### src/rtl/seq_signed_divider.sv
// seq_signed_divider: radix-2 restoring signed divider, one quotient bit per clock.
// Quotient truncates toward zero; remainder takes the sign of the dividend.
module seq_signed_divider #(
  parameter int Width_inputs = 16,
  parameter int Width_count  = 5
) (
  input  logic                    clk,
  input  logic                    reset,
  input  logic [Width_inputs-1:0] in_A,
  input  logic [Width_inputs-1:0] in_B,
  input  logic                    ld,
  output logic                    busy,
  output logic                    done,
  output logic [Width_inputs-1:0] quotient,
  output logic [Width_inputs-1:0] remainder,
  output logic                    div_by_zero,
  output logic                    overflow
);

  localparam int W = Width_inputs;
  localparam logic [Width_count-1:0] LAST = Width_count'(W - 1);
  localparam logic [W-1:0] MOST_NEG = {1'b1, {(W-1){1'b0}}};

  typedef enum logic [1:0] {IDLE, CALC, FIX, DONE} state_t;

  state_t state;

  logic [W-1:0] q_reg;
  logic [W-1:0] d_reg;
  logic [W-1:0] a_raw;
  logic [W:0]   r_reg;
  logic         sign_q;
  logic         sign_r;
  logic         ovf_cand;
  logic         dz_pend;
  logic [Width_count-1:0] count;

  logic [W-1:0] abs_a;
  logic [W-1:0] abs_b;
  logic [W:0]   r_sh;
  logic [W+1:0] t_diff;

  // One extra bit on the trial subtraction keeps its sign unambiguous
  always_comb begin
    abs_a  = in_A[W-1] ? -in_A : in_A;
    abs_b  = in_B[W-1] ? -in_B : in_B;
    r_sh   = {r_reg[W-1:0], q_reg[W-1]};
    t_diff = {1'b0, r_sh} - {2'b00, d_reg};
  end

  always_ff @(posedge clk or posedge reset) begin
    if (reset) begin
      state       <= IDLE;
      q_reg       <= '0;
      d_reg       <= '0;
      a_raw       <= '0;
      r_reg       <= '0;
      sign_q      <= 1'b0;
      sign_r      <= 1'b0;
      ovf_cand    <= 1'b0;
      dz_pend     <= 1'b0;
      count       <= '0;
      busy        <= 1'b0;
      done        <= 1'b0;
      quotient    <= '0;
      remainder   <= '0;
      div_by_zero <= 1'b0;
      overflow    <= 1'b0;
    end else begin
      unique case (state)
        IDLE: begin
          if (ld) begin
            q_reg       <= abs_a;
            d_reg       <= abs_b;
            a_raw       <= in_A;
            sign_q      <= in_A[W-1] ^ in_B[W-1];
            sign_r      <= in_A[W-1];
            ovf_cand    <= (in_A == MOST_NEG) && (in_B == '1);
            r_reg       <= '0;
            count       <= '0;
            busy        <= 1'b1;
            div_by_zero <= 1'b0;
            overflow    <= 1'b0;
            dz_pend     <= (in_B == '0);
            state       <= (in_B == '0) ? DONE : CALC;
          end
        end
        CALC: begin
          q_reg <= {q_reg[W-2:0], ~t_diff[W+1]};
          r_reg <= t_diff[W+1] ? r_sh : t_diff[W:0];
          count <= count + 1'b1;
          if (count == LAST) state <= FIX;
        end
        FIX: begin
          quotient  <= sign_q ? -q_reg : q_reg;
          remainder <= sign_r ? -r_reg[W-1:0] : r_reg[W-1:0];
          overflow  <= ovf_cand;
          done      <= 1'b1;
          state     <= DONE;
        end
        DONE: begin
          // Divide-by-zero lands here straight from IDLE and publishes one cycle later
          if (dz_pend) begin
            quotient    <= '1;
            remainder   <= a_raw;
            div_by_zero <= 1'b1;
            done        <= 1'b1;
            dz_pend     <= 1'b0;
          end else begin
            done  <= 1'b0;
            busy  <= 1'b0;
            state <= IDLE;
          end
        end
        default: state <= IDLE;
      endcase
    end
  end

endmodule

### config.mk
export PLATFORM = asap7
export DESIGN_NAME = seq_signed_divider
export DESIGN_NICKNAME = d
export VERILOG_FILES = /design/src/rtl/seq_signed_divider.sv
export SDC_FILE = /design/constraint.sdc
export NUM_CORES = 1
export LEC_CHECK = 0
export BUFFER_PORTS_ARGS = -buffer_cell BUFx2_ASAP7_75t_R
export CAP_MARGIN = 0
export CORE_UTILIZATION = 66
export CORNER = WC
export DETAILED_ROUTE_END_ITERATION = 10
export PLACE_DENSITY = 0.92
export SLEW_MARGIN = 40
export SYNTH_ARGS = -nofsm -noshare
export SYNTH_HDL_FRONTEND = slang
export SYNTH_SLANG_ARGS = --single-unit
### constraint.sdc
# times in ps, capacitances in fF
create_clock -name clk -period 980 [get_ports clk]
set_clock_uncertainty 20 [all_clocks]
set_input_delay 0 -clock clk [delete_from_list [all_inputs] [get_ports clk]]
set_output_delay 0 -clock clk [all_outputs]
set_load 1 [all_outputs]
### asap7_excerpts/config.mk
# From asap7/config.mk (excerpt)
# A value set with ?= is a default, which the design's own settings replace.
export DONT_USE_CELLS          = *x1p*_ASAP7* *xp*_ASAP7*
export DONT_USE_CELLS          += SDF* ICG*
export IO_PLACER_H             ?= M4
export IO_PLACER_V             ?= M5
export PLACE_DENSITY ?= 0.60
export MIN_ROUTING_LAYER       ?= M2
export MIN_CLK_ROUTING_LAYER   ?= M4
export MAX_ROUTING_LAYER       ?= M7
### asap7_excerpts/tech.lef
# From asap7/lef/asap7_tech_1x_201209.lef (excerpt)
LAYER M1
  TYPE ROUTING ;
  DIRECTION VERTICAL ;
  PITCH 0.036 ;
  WIDTH 0.018 ;
END M1
LAYER M2
  TYPE ROUTING ;
  DIRECTION HORIZONTAL ;
  WIDTH 0.018 ;
  PITCH 0.045 0.036 ;
END M2
LAYER M3
  TYPE ROUTING ;
  DIRECTION VERTICAL ;
  PITCH 0.036 ;
  WIDTH 0.018 ;
END M3
LAYER M4
  TYPE ROUTING ;
  DIRECTION HORIZONTAL ;
  PITCH 0.048 ;
  WIDTH 0.024 ;
END M4
LAYER M5
  TYPE ROUTING ;
  DIRECTION VERTICAL ;
  PITCH 0.048 ;
  WIDTH 0.024 ;
END M5
LAYER M6
  TYPE ROUTING ;
  DIRECTION HORIZONTAL ;
  PITCH 0.064 ;
  WIDTH 0.032 ;
END M6
LAYER M7
  TYPE ROUTING ;
  DIRECTION VERTICAL ;
  PITCH 0.064 ;
  WIDTH 0.032 ;
  TYPE ROUTING ;
  DIRECTION VERTICAL ;
END M7
# From asap7/lef/asap7sc7p5t_28_R_1x_220121a.lef (excerpt)
SITE asap7sc7p5t
  CLASS CORE ;
  SIZE 0.054 BY 0.270 ;
END asap7sc7p5t
### asap7_excerpts/setRC.tcl
# From asap7/setRC.tcl (excerpt)
# kohm/um and fF/um, for estimates until the routed wires are extracted.
set_layer_rc -layer M2 -resistance 4.62311E-02 -capacitance 1.84542E-01
set_layer_rc -layer M3 -resistance 3.63251E-02 -capacitance 1.53955E-01
set_layer_rc -layer M4 -resistance 2.03083E-02 -capacitance 1.89434E-01
set_layer_rc -layer M5 -resistance 1.93005E-02 -capacitance 1.71593E-01
set_layer_rc -layer M6 -resistance 1.18619E-02 -capacitance 1.76146E-01
set_layer_rc -layer M7 -resistance 1.25311E-02 -capacitance 1.47030E-01
set_wire_rc -signal -resistance 3.23151E-02 -capacitance 1.73323E-01
set_wire_rc -clock -resistance 5.13971E-02 -capacitance 1.44549E-01
### asap7_excerpts/cells.lib
/* Parts of the Liberty data used for synthesis and timing (excerpt, values as in the source). It
   holds, for a selection of cell families, the type with the most total area after synthesis of the
   first run. It also covers part of the worst setup path after layout of the first run. Delay
   tables are given for some arcs of that path. Of an arc's conditions, only those that set its
   delay on the path are kept. Further tables are examples, with their first few index points only.
   All files have the units and conditions of the first. Everything else is left out. */
/* asap7/lib/NLDM/asap7sc7p5t_AO_RVT_SS_nldm_211120.lib.gz */
library (asap7sc7p5t_AO_RVT_SS_nldm_211120) {
  delay_model : table_lookup;
  capacitive_load_unit (1,ff);
  leakage_power_unit : "1pW";
  time_unit : "1ps";
  voltage_unit : "1V";
  input_threshold_pct_fall : 50;
  input_threshold_pct_rise : 50;
  nom_temperature : 100;
  nom_voltage : 0.63;
  output_threshold_pct_fall : 50;
  output_threshold_pct_rise : 50;
  slew_lower_threshold_pct_fall : 10;
  slew_lower_threshold_pct_rise : 10;
  slew_upper_threshold_pct_fall : 90;
  slew_upper_threshold_pct_rise : 90;
  operating_conditions (PVT_0P63V_100C) {
    process : 1;
    temperature : 100;
    voltage : 0.63;
  }
  lu_table_template (delay_template_7x7_x1) {
    variable_1 : input_net_transition;
    variable_2 : total_output_net_capacitance;
  }
  cell (AO21x1_ASAP7_75t_R) {
    area : 0.08748;
    leakage_power () {
      value : 1595.57;
    }
    pin (Y) {
      direction : output;
      function : "(A1 * A2) + (B)";
      max_capacitance : 46.08;
      timing () {
        related_pin : "A1";
        timing_sense : positive_unate;
        timing_type : combinational;
        cell_fall (delay_template_7x7_x1) {
          index_1 ("5, 10, 20, 40, 80, 160, 320");
          index_2 ("0.72, 1.44, 2.88, 5.76, 11.52, 23.04, 46.08");
          values ( \
            "29.6565, 34.2718, 42.2126, 56.7013, 84.7795, 140.547, 251.876", \
            "31.0481, 35.7188, 43.6294, 58.1717, 86.1846, 141.979, 253.294", \
            "33.9511, 38.566, 46.5066, 61.0042, 89.1069, 144.897, 256.216", \
            "39.9389, 44.5827, 52.5318, 67.0777, 95.1715, 150.938, 262.283", \
            "48.8057, 53.6596, 61.813, 76.6121, 104.773, 160.547, 271.89", \
            "60.6474, 65.8104, 74.2481, 89.0821, 117.506, 173.534, 284.867", \
            "76.6073, 82.1976, 91.075, 106.172, 134.459, 190.638, 302.371" \
          );
        }
      }
    }
    pin (A1) {
      direction : input;
      capacitance : 0.514506;
    }
    pin (A2) {
      direction : input;
      capacitance : 0.528252;
    }
    pin (B) {
      direction : input;
      capacitance : 0.529141;
    }
  }
}
/* asap7/lib/NLDM/asap7sc7p5t_INVBUF_RVT_SS_nldm_220122.lib.gz */
library (asap7sc7p5t_INVBUF_RVT_SS_nldm_211120) {
  cell (BUFx2_ASAP7_75t_R) {
    area : 0.0729;
    leakage_power () {
      value : 1885.9;
    }
    pin (Y) {
      direction : output;
      function : "A";
      max_capacitance : 92.16;
    }
    pin (A) {
      direction : input;
      capacitance : 0.5065;
    }
  }
}
/* asap7/lib/NLDM/asap7sc7p5t_OA_RVT_SS_nldm_211120.lib.gz */
library (asap7sc7p5t_OA_RVT_SS_nldm_211120) {
  cell (OA21x2_ASAP7_75t_R) {
    area : 0.10206;
    leakage_power () {
      value : 2495.68;
    }
    pin (Y) {
      direction : output;
      function : "(A1 * B) + (A2 * B)";
      max_capacitance : 92.16;
    }
    pin (A1) {
      direction : input;
      capacitance : 0.513005;
    }
    pin (A2) {
      direction : input;
      capacitance : 0.542924;
    }
    pin (B) {
      direction : input;
      capacitance : 0.531608;
    }
  }
}
/* asap7/lib/NLDM/asap7sc7p5t_SEQ_RVT_SS_nldm_220123.lib */
library (asap7sc7p5t_SEQ_RVT_SS_nldm_220123) {
  power_lut_template (passive_power_template_7x1) {
    variable_1 : input_transition_time;
  }
  cell (DFFASRHQNx1_ASAP7_75t_R) {
    area : 0.37908;
    leakage_power () {
      value : 4004.39;
    }
    pin (QN) {
      direction : output;
      function : "IQN";
      max_capacitance : 46.08;
    }
    pin (CLK) {
      direction : input;
      capacitance : 0.433982;
      internal_power () {
        when : "(!D * !RESETN * !SETN * !QN)";
        rise_power (passive_power_template_7x1) {
          index_1 ("5, 10");
          values ( \
            "0.212268, 0.210696" \
          );
        }
      }
    }
    pin (D) {
      direction : input;
      capacitance : 0.527811;
    }
    pin (RESETN) {
      direction : input;
      capacitance : 0.704025;
    }
    pin (SETN) {
      direction : input;
      capacitance : 1.02641;
    }
    ff (IQN,IQNN) {
      clear : "!SETN";
      clocked_on : "CLK";
      next_state : "!D";
      preset : "!RESETN";
    }
  }
}
/* asap7/lib/NLDM/asap7sc7p5t_SIMPLE_RVT_SS_nldm_211120.lib.gz */
library (asap7sc7p5t_SIMPLE_RVT_SS_nldm_211120) {
  lu_table_template (delay_template_7x7_x1) {
    variable_1 : input_net_transition;
    variable_2 : total_output_net_capacitance;
  }
  power_lut_template (power_template_7x7_x1) {
    variable_1 : input_transition_time;
    variable_2 : total_output_net_capacitance;
  }
  cell (FAx1_ASAP7_75t_R) {
    area : 0.20412;
    pin (CON) {
      direction : output;
      function : "(!A * !B) + (!A * !CI) + (!B * !CI)";
      max_capacitance : 46.08;
      timing () {
        related_pin : "B";
        timing_sense : negative_unate;
        timing_type : combinational;
        when : "(!A * CI)";
        cell_rise (delay_template_7x7_x1) {
          index_1 ("5, 10, 20, 40, 80, 160, 320");
          index_2 ("0.72, 1.44, 2.88, 5.76, 11.52, 23.04, 46.08");
          values ( \
            "31.4981, 40.9516, 59.4322, 96.078, 169.004, 314.83, 606.001", \
            "32.6253, 42.1087, 60.6915, 97.3902, 170.419, 316.141, 607.473", \
            "35.271, 44.8425, 63.7825, 100.404, 173.559, 319.323, 610.668", \
            "41.2688, 50.8346, 69.5097, 106.348, 179.568, 325.024, 616.641", \
            "52.4796, 63.4268, 82.0602, 118.709, 191.967, 337.768, 628.884", \
            "67.3411, 81.8956, 105.732, 145.106, 217.882, 363.115, 653.511", \
            "86.9037, 106.052, 137.015, 189.106, 270.987, 415.418, 705.196" \
          );
        }
      }
    }
    pin (SN) {
      direction : output;
      function : "(A * B * !CI) + (A * !B * CI) + (!A * B * CI) + (!A * !B * !CI)";
      max_capacitance : 46.08;
    }
    pin (A) {
      direction : input;
      capacitance : 1.68142;
    }
    pin (B) {
      direction : input;
      capacitance : 1.83977;
    }
    pin (CI) {
      direction : input;
      capacitance : 1.3961;
    }
  }
  cell (XNOR2x2_ASAP7_75t_R) {
    area : 0.16038;
    leakage_power () {
      value : 3279.96;
    }
    pin (Y) {
      direction : output;
      function : "(A * B) + (!A * !B)";
      max_capacitance : 92.16;
      internal_power () {
        related_pin : "B";
        when : "!A";
        rise_power (power_template_7x7_x1) {
          index_1 ("5, 10");
          index_2 ("1.44, 2.88");
          values ( \
            "0.379542, 0.384957", \
            "0.376069, 0.38137" \
          );
        }
      }
    }
    pin (A) {
      direction : input;
      capacitance : 0.902191;
    }
    pin (B) {
      direction : input;
      capacitance : 0.858791;
    }
  }
  cell (XOR2x2_ASAP7_75t_R) {
    area : 0.16038;
    pin (Y) {
      direction : output;
      function : "(A * !B) + (!A * B)";
      max_capacitance : 92.16;
      timing () {
        related_pin : "B";
        timing_sense : negative_unate;
        timing_type : combinational;
        when : "A";
        cell_rise (delay_template_7x7_x1) {
          index_1 ("5, 10, 20, 40, 80, 160, 320");
          index_2 ("1.44, 2.88, 5.76, 11.52, 23.04, 46.08, 92.16");
          values ( \
            "48.0497, 54.0224, 64.3337, 83.3886, 120.534, 194.388, 341.919", \
            "49.7618, 55.7399, 66.0487, 85.1053, 122.241, 196.098, 343.629", \
            "53.2917, 59.2748, 69.5745, 88.6406, 125.774, 199.636, 347.158", \
            "59.9333, 65.8999, 76.2168, 95.2754, 132.416, 206.286, 353.81", \
            "69.838, 75.7896, 86.1243, 105.15, 142.285, 216.159, 363.678", \
            "83.8464, 89.8655, 100.182, 119.226, 156.364, 230.307, 377.755", \
            "102.934, 108.948, 119.326, 138.453, 175.631, 249.431, 397.015" \
          );
        }
      }
    }
    pin (A) {
      direction : input;
      capacitance : 0.847255;
    }
    pin (B) {
      direction : input;
      capacitance : 0.901156;
    }
  }
}
* Cells and area after synthesis of the first run, for the excerpt's cell types *
cells by type
  cell                           count  area of all instances (um2)
  DFFASRHQNx1                    110    41.699
  XNOR2x2                        62     9.944
  AO21x1                         72     6.299
  OA21x2                         60     6.124
  BUFx2                          63     4.593
  XOR2x2                         15     2.406
  FAx1                           1      0.204
  types not in the excerpt (29)  399    37.806
  all cells                      782    109.073

* Slew, load and delay along the final worst setup path of the first run *
With extracted wires. A load is pins plus wire; the timer also models wire resistance, so a delay can differ from the table's value at that load.

launch
  path type = register -> register
  launch clock arrival = 101.2 ps

arcs
  cell         pins     edge in and out  wire delay to the input (ps)  input slew (ps)  load capacitance (fF)  arc delay (ps)  output arrival (ps)
  DFFASRHQNx1  CLK->QN  rise->rise       0.0                           49.9             4.17                   122.1           223.3
  INVx1        A->Y     rise->fall       0.1                           81.9             4.88                   56.2            279.6
  FAx1         B->CON   fall->rise       0.7                           68.5             3.32                   84.0            364.4
  NOR2x1       B->Y     rise->fall       0.2                           128.4            1.31                   41.6            406.1
  AO221x1      C->Y     fall->fall       0.1                           43.1             0.64                   52.4            458.6
  AO222x2      B2->Y    fall->fall       0.1                           19.6             1.22                   66.7            525.3
  AO221x1      B1->Y    fall->fall       0.1                           24.1             3.02                   61.0            586.3
  AO21x1       A1->Y    fall->fall       0.4                           43.3             1.42                   45.1            631.9
  OA211x2      A1->Y    fall->fall       0.1                           22.4             1.02                   51.0            682.9
  XOR2x2       B->Y     fall->rise       0.1                           21.8             0.67                   50.7            733.7
  AO21x1       A1->Y    rise->rise       0.1                           14.5             0.62                   26.2            759.9

end of the path
  arrival time = 760.0 ps
  data required time = 1033.4 ps
  slack = 273.4 ps

==> metrics.txt, run 1 <==
fillers 641; number of DRC markers after the initial detailed-route iteration 248; commonest cells after routing, fill and taps aside BUFx2_ASAP7_75t_R (206), DFFASRHQNx1_ASAP7_75t_R (110), TIEHIx1_ASAP7_75t_R (110), INVx1_ASAP7_75t_R (80), AO21x1_ASAP7_75t_R (70); depth of the CTS H-tree 3; total of cells resized after clock tree synthesis 0; part of the cycle the worst path needs 72.1%; DRC 0; DR vias/cell 7.40; Detail Route Antenna Nets 0; Longest Clk Path Bufs 2; boundary pin count 71; core footprint 162 µm²; Setup TNS Final 0 ps; detail-routed net length per standard cell 2.10 µm; number of setup buffers added after CTS 0; length of routed wiring on M2 763 µm; number of placed instances, taps included 1009; worst-case headroom to the max-slew limit 46.2%; overall power after layout 675 µW; shortest clock period the worst path allows after layout 707 ps; cells along the critical path INVx1 -> FAx1 -> NOR2x1 -> AO221x1 -> AO222x2 -> AO221x1 -> AO21x1 -> OA211x2 -> XOR2x2 -> AO21x1; core occupancy in the finished layout 80.4%; Max Fclk 1420 MHz; post-DP HPWL 1.59 mm; RSZ-0062 raised after global routing false; most common library cell in the layout ignoring fill and taps BUFx2_ASAP7_75t_R; hold crit path type in2reg; max capacitance violation total 0; overall die width 14.9 µm; first-pass GRT wire length 3.83 mm; largest stage delay on the critical path 122 ps; static leakage 1.33 µW; synth unique cells 36; run status finished clean; via count of the first global-routing pass 7749; library cell used as clock root buffer BUFx4_ASAP7_75t_R; WL M3 1.27 mm; Crit path required time 1033 ps; area enclosed by the die boundary 221 µm²; post-synth design cell area 109 µm²; category of the most critical setup path reg2reg; number of standard cells in the layout, taps in and fillers out 1156; Synth Register Bits 110; routed wl M4 342 µm; Largest delay share family, worst path compound AO/OA/AOI/OAI gates; Data arrival, critical path 760 ps; register clock-pin slew on the reported worst setup and hold paths 50 ps; cell count after synthesis 782; actual slew at the worst max-slew pin 172 ps; clock tree from TritonCTS built; critical-path cell with the highest stage delay DFFASRHQNx1_ASAP7_75t_R; final global-route overflow total 0; Cell Pwr Density 5160 nW/µm²; max-slew violations 0; Warnings, synthesis 1; number of sinks handled by clock tree synthesis 110; cts hold-fix bufs 125; count of final setup violators 0; share of synthesized area occupied by flip-flops and latches 38.2%; number of antenna diodes 0; routability congestion estimate 0.569; element type at the critical path start flop; Crit Path Max Fanout 6; area added between synthesis and finish 19.8%; effective utilization at floorplan 67.2%; first-pass iteration count of the detailed router 4; worst-case vdd ir drop 1.82 mV; Skew-Pair Late Insertion Delay 102 ps; post-detailed-routing wire length 2.43 mm; all-layer global routing usage 13.1%; Final Hold Slack 5.04 ps; number of nets in the layout 1093; fraction of layout instances using a drive strength above 1 41.1%; detailed-route via count 8555; Worst Path Buf+Inv 1; Port-buffer cells 70; Final Hold Viols 0; die span in y 14.9 µm; CTS Buf Count 9; kind of end point of the critical path flop; maximum number of pins on one net before global-route repair 50; Synth Area per Inst 0.139 µm²; FP Rows 47
cell families (layout without fill, tap and decap cells):
group / count (synthesis) / count (layout) / share of synthesized area [%]
AOI/OAI and AO/OA: 258 / 258 / 26.4
xor gates and xnor gates: 83 / 83 / 12.3
adders and majority gates: 4 / 4 / 0.548
buffers and inverters: 146 / 317 / 7.62
DFF: 110 / 110 / 38.2
other: 1 / 110 / 0.0401
and+or+nand+nor: 180 / 180 / 14.9
power breakdown:
| group | total, µW | switching, µW | internal [µW] |
|---|---|---|---|
| Sequential | 215 | 51.5 | 164 |
| Combinational | 402 | 185 | 216 |
| Clock | 57.4 | 34.6 | 22.8 |
| Total | 675 | 271 | 402 |
worst register-to-register path, stage by stage (launching register included):
cell and delay, ps:
DFFASRHQNx1_ASAP7_75t_R 122, INVx1_ASAP7_75t_R 56, FAx1_ASAP7_75t_R 85, NOR2x1_ASAP7_75t_R 42
AO221x1_ASAP7_75t_R 52, AO222x2_ASAP7_75t_R 67, AO221x1_ASAP7_75t_R 61, AO21x1_ASAP7_75t_R 46
OA211x2_ASAP7_75t_R 51, XOR2x2_ASAP7_75t_R 51, AO21x1_ASAP7_75t_R 26
synth_stat cells:
cell type / number / area, µm²
AND2x2_ASAP7_75t_R: 28 / 2.45
AND3x1_ASAP7_75t_R: 38 / 3.32
AND4x1_ASAP7_75t_R: 8 / 0.816
AND5x1_ASAP7_75t_R: 4 / 0.467
AO211x2_ASAP7_75t_R: 2 / 0.467
AO21x1_ASAP7_75t_R: 72 / 6.30
AO221x1_ASAP7_75t_R: 10 / 1.46
AO222x2_ASAP7_75t_R: 1 / 0.175
AO22x1_ASAP7_75t_R: 6 / 0.787
AO31x2_ASAP7_75t_R: 2 / 0.467
AO32x1_ASAP7_75t_R: 24 / 2.80
AOI211x1_ASAP7_75t_R: 2 / 0.350
AOI21x1_ASAP7_75t_R: 28 / 3.27
AOI22x1_ASAP7_75t_R: 15 / 2.19
BUFx2_ASAP7_75t_R: 63 / 4.59
BUFx3_ASAP7_75t_R: 2 / 0.175
DFFASRHQNx1_ASAP7_75t_R: 110 / 41.7
FAx1_ASAP7_75t_R: 1 / 0.204
INVx1_ASAP7_75t_R: 81 / 3.54
MAJx2_ASAP7_75t_R: 3 / 0.394
NAND2x1_ASAP7_75t_R: 47 / 4.11
NAND2x2_ASAP7_75t_R: 1 / 0.146
NOR2x1_ASAP7_75t_R: 7 / 0.612
OA211x2_ASAP7_75t_R: 10 / 1.17
OA21x2_ASAP7_75t_R: 60 / 6.12
OA222x2_ASAP7_75t_R: 1 / 0.175
OAI21x1_ASAP7_75t_R: 20 / 2.33
OAI22x1_ASAP7_75t_R: 5 / 0.729
OR2x2_ASAP7_75t_R: 13 / 1.14
OR3x1_ASAP7_75t_R: 24 / 2.10
OR4x1_ASAP7_75t_R: 6 / 0.612
OR5x1_ASAP7_75t_R: 4 / 0.467
TIEHIx1_ASAP7_75t_R: 1 / 0.0437
XNOR2x1_ASAP7_75t_R: 6 / 1.05
XNOR2x2_ASAP7_75t_R: 62 / 9.94
XOR2x2_ASAP7_75t_R: 15 / 2.41
layout make-up:
class                      instances  area (µm²)  share of cell area, %
inverter                          81        3.59                   2.75
clock buffer                      12        1.44                   1.10
clock inverter                     4       0.350                  0.268
multi-input combinational        525        59.0                   45.2
timing repair buffer             220        17.0                   13.0
sequential                       110        41.7                   31.9
tie                              110        4.81                   3.68
tap                               94        2.74                   2.10
path summary, 6_finish.rpt:
check / start / endpoint / slack, ps / depth (start not counted)
hold reg to reg: quotient[14]$_DFFE_PP0P_ / quotient[14]$_DFFE_PP0P_ / 62 / 1
min in group asynchronous: reset / quotient[10]$_DFFE_PP0P_ / 21 / 7
max in group asynchronous: reset / r_reg[11]$_DFFE_PP0P_ / 763 / 9
setup reg to reg: r_reg[0]$_DFFE_PP0P_ / r_reg[14]$_DFFE_PP0P_ / 273 / 10
setup / recovery: r_reg[0]$_DFFE_PP0P_ / r_reg[14]$_DFFE_PP0P_ / 273 / 10
hold / removal: in_B[4] / ovf_cand$_DFFE_PP0P_ / 5 / 6
per-layer routing:
layer / vias to the layer above / GRT usage [%] / share of wire (%)
M3: 788 / 27.8 / 52
M4: 60 / 3.10 / 14
M7: - / 0 / 0
M2: 4584 / 30.2 / 31
M5: 2 / 2.94 / 2.3
M1: 3121 / - / -
M6: 0 / 0 / 0
stage by stage:
step                cell area [µm²]  setup slack (ps)
finish                          131               273
global route                    131               261
CTS                             130               287
detailed placement              119               294
global placement                118               309
floorplan                       114               313
Power figures use the tool's default switching activity.
==> run 2: changes to the inputs <==
--- a/config.mk
+++ b/config.mk
@@ -7,10 +7,10 @@
 export LEC_CHECK = 0
 export BUFFER_PORTS_ARGS = -buffer_cell BUFx2_ASAP7_75t_R
 export CAP_MARGIN = 0
-export CORE_UTILIZATION = 66
+export CORE_UTILIZATION = 55
 export CORNER = WC
 export DETAILED_ROUTE_END_ITERATION = 10
-export PLACE_DENSITY = 0.92
+export PLACE_DENSITY = 0.82
 export SLEW_MARGIN = 40
 export SYNTH_ARGS = -nofsm -noshare
 export SYNTH_HDL_FRONTEND = slang
==> constraint.sdc (replaced) <==
# times in ps, capacitances in fF
create_clock -name clk -period 575 [get_ports clk]
set_clock_uncertainty 20 [all_clocks]
set_input_delay 0 -clock clk [delete_from_list [all_inputs] [get_ports clk]]
set_output_delay 0 -clock clk [all_outputs]
set_load 1 [all_outputs]
==> run 2 against run 1 <==
The flow now finishes with violations (setup timing). Cell count rose by 5.1%. Critical path depth rose by 1. Count of clock-buffer cells in the layout rose by 1. Clock power rose by 79%. Sequential share of layout area fell by 0.91 points. Flip-flop and latch count did not move. Die area rose by 17%. Setup slack got worse by 340 ps. Maximum frequency rose by 9.4%. Register-to-register slack got worse by 340 ps. Via count rose by 0.46%. Largest power group unchanged.
==> metrics.txt, run 2 (same netlist as run 1, synthesis figures left out) <==
run status complete, but fails checks (was finished clean); violations in the final reports setup timing; Crit Path Max Fanout 3 (was 6); cells along the critical path INVx1 -> NAND2x1 -> FAx1 -> NOR2x1 -> AO221x1 -> AO222x2 -> AO221x1 -> AO21x1 -> OA211x2 -> XOR2x2 -> AO21x1 (was INVx1 -> FAx1 -> NOR2x1 -> AO221x1 -> AO222x2 -> AO221x1 -> AO21x1 -> OA211x2 -> XOR2x2 -> AO21x1); all-layer global routing usage 11.2% (was 13.1%); number of DRC markers after the initial detailed-route iteration 266 (was 248); largest stage delay on the critical path 102 ps (was 122 ps); WL M3 1.21 mm (was 1.27 mm); first-pass iteration count of the detailed router 4 (unchanged); count of final setup violators 5 (was 0); GR M3 Demand/Resource 23.2% (was 27.8%); area added between synthesis and finish 23.3% (was 19.8%); max capacitance violation total 0 (unchanged); worst-case headroom to the max-slew limit 46.3% (was 46.2%); DR vias/cell 7.07 (was 7.40); RSZ-0062 raised after global routing true (was false); Max Fclk 1550 MHz (was 1420 MHz); worst setup slack for register-to-register paths -71 ps (was 273 ps); via count of the first global-routing pass 7773 (was 7749); detail-routed net length per standard cell 1.96 µm (was 2.10 µm); part of the cycle the worst path needs 112% (was 72.1%); library cell used as clock root buffer BUFx4_ASAP7_75t_R (unchanged); fraction of layout instances using a drive strength above 1 43.9% (was 41.1%); critical-path cell with the highest stage delay DFFASRHQNx1_ASAP7_75t_R (unchanged); post-detailed-routing wire length 2.38 mm (was 2.43 mm); register clock-pin slew on the reported worst setup and hold paths 47 ps (was 50 ps); actual slew at the worst max-slew pin 172 ps (about the same); Skew-Pair Late Insertion Delay 101 ps (was 102 ps); detailed-route via count 8594 (was 8555); Detail Route Antenna Nets 0 (unchanged); routability congestion estimate 0.590 (was 0.569); core footprint 193 µm² (was 162 µm²); length of routed wiring on M2 783 µm (was 763 µm); static leakage 1.41 µW (was 1.33 µW); Post-Place Setup Slack -65.9 ps (was 294 ps); boundary pin count 71 (unchanged); M4 Track Usage GR 2.45% (was 3.10%); element type at the critical path start flop (unchanged); CTS Buf Count 9 (unchanged); maximum number of pins on one net before global-route repair 65 (was 50); number of antenna diodes 0 (unchanged); max-slew violations 0 (unchanged); post-DP HPWL 1.67 mm (was 1.59 mm); final global-route overflow total 0 (unchanged); effective utilization at floorplan 56.4% (was 67.2%); Longest Clk Path Bufs 2 (unchanged); core occupancy in the finished layout 69.5% (was 80.4%); kind of end point of the critical path flop (unchanged); number of nets in the layout 1144 (was 1093); global routing usage on M2 26.5% (was 30.2%); most common library cell in the layout ignoring fill and taps BUFx2_ASAP7_75t_R (unchanged); first-pass GRT wire length 3.82 mm (was 3.83 mm); number of sinks handled by clock tree synthesis 110 (unchanged); DRC 0 (unchanged); depth of the CTS H-tree 3 (unchanged); Data arrival, critical path 701 ps (was 760 ps); routed wl M4 334 µm (was 342 µm); area enclosed by the die boundary 259 µm² (was 221 µm²); shortest clock period the worst path allows after layout 646 ps (was 707 ps); hold crit path type in2async (was in2reg); reg2reg end r_reg[14]$_DFFE_PP0P_ (unchanged); category of the most critical setup path reg2reg (unchanged); FP Rows 51 (was 47); overall die width 16.1 µm (was 14.9 µm); Crit path required time 630 ps (was 1033 ps); worst-case vdd ir drop 3.15 mV (was 1.82 mV); Cell Pwr Density 8790 nW/µm² (was 5160 nW/µm²); number of cell instances on the worst register-to-register path 11 (was 10); die span in y 16.1 µm (was 14.9 µm); commonest cells after routing, fill and taps aside BUFx2_ASAP7_75t_R (255), DFFASRHQNx1_ASAP7_75t_R (110), TIEHIx1_ASAP7_75t_R (110), INVx1_ASAP7_75t_R (78), AO21x1_ASAP7_75t_R (71) (was BUFx2_ASAP7_75t_R (206), DFFASRHQNx1_ASAP7_75t_R (110), TIEHIx1_ASAP7_75t_R (110), INVx1_ASAP7_75t_R (80), AO21x1_ASAP7_75t_R (70)); Final WS setup -71.0 ps (was 273 ps); worst r2r src d_reg[0]$_DFFE_PP0P_ (was r_reg[0]$_DFFE_PP0P_); most utilized layer in the global route result M2 (unchanged); Port-buffer cells 70 (unchanged); clock tree from TritonCTS built (unchanged); Final Hold Viols 0 (unchanged)
[run 2: changes by cell type in the layout (fill, tap and decap cells not counted), moves of 2 or more]
cell                 delta
BUFx2_ASAP7_75t_R      +49
BUFx6f_ASAP7_75t_R      +5
BUFx12f_ASAP7_75t_R     -2
INVx1_ASAP7_75t_R       -2
INVx2_ASAP7_75t_R       +2
INVx4_ASAP7_75t_R       -2
INVx5_ASAP7_75t_R       +2
[run 2: worst max path at each step]
stage,startpoint,to,depth (start not counted)
after floorplan,d_reg[0]$_DFFE_PP0P_,r_reg[8]$_DFFE_PP0P_,12
after global placement,d_reg[0]$_DFFE_PP0P_,r_reg[14]$_DFFE_PP0P_,11
after detailed placement,d_reg[0]$_DFFE_PP0P_,r_reg[14]$_DFFE_PP0P_,11
after CTS,d_reg[0]$_DFFE_PP0P_,r_reg[14]$_DFFE_PP0P_,11
after global routing,d_reg[0]$_DFFE_PP0P_,r_reg[14]$_DFFE_PP0P_,11
final,d_reg[0]$_DFFE_PP0P_,r_reg[14]$_DFFE_PP0P_,11
[run 2: layer usage]
metal	up-vias	share of wire [%]
M7	-	0
M6	0	0
M3	685	51
M1	3226	-
M5	0	1.9
M4	53	14
M2	4630	33
[run 2: critical path, delay by kind of cell, from the launching register on]
family	cells	cell delay (ps)
buffers and inverters	1	29
AOI/OAI and AO/OA	6	297
and+or+nand+nor	2	60
xor gates and xnor gates	1	50
DFF	1	102
adders and majority gates	1	63
[run 2: timing repair]
item / CTS / global route
endpoints found under the setup margin: 6 / 11
setup buffers: 1 / 3
hold endpoints to repair: 118 / 1
hold buffers: 120 / 1
pin swaps: 1 / 0
[run 2: final cells by class]
type                    count  area [µm²]
multi-input cells         525        59.0
fillers                   901        58.9
flip-flops and latches    110        41.7
repair buffers            271        20.4
tie cells                 110        4.81
inverters                  81        3.63
well taps                 102        2.97
clock buffers              13        1.65
clock inverters             3       0.292
[run 2: per-stage QoR]
step                instances  cell area [µm²]  hold WS, ps  TNS [ps]  total power, µW
finish                   1215              134         1.34      -285             1180
global route             1215              134        0.408      -365             1220
CTS                      1211              134        0.172      -256             1170
detailed placement       1074              123         29.3      -265             1040
global placement         1069              123         29.7      -200             1030
floorplan                 891              114        -7.18      -289              929
[run 2: power by group]
part           switching (µW)  internal [µW]
clock                    59.2           44.2
sequential               65.7            279
combinational             339            394
total                     464            717
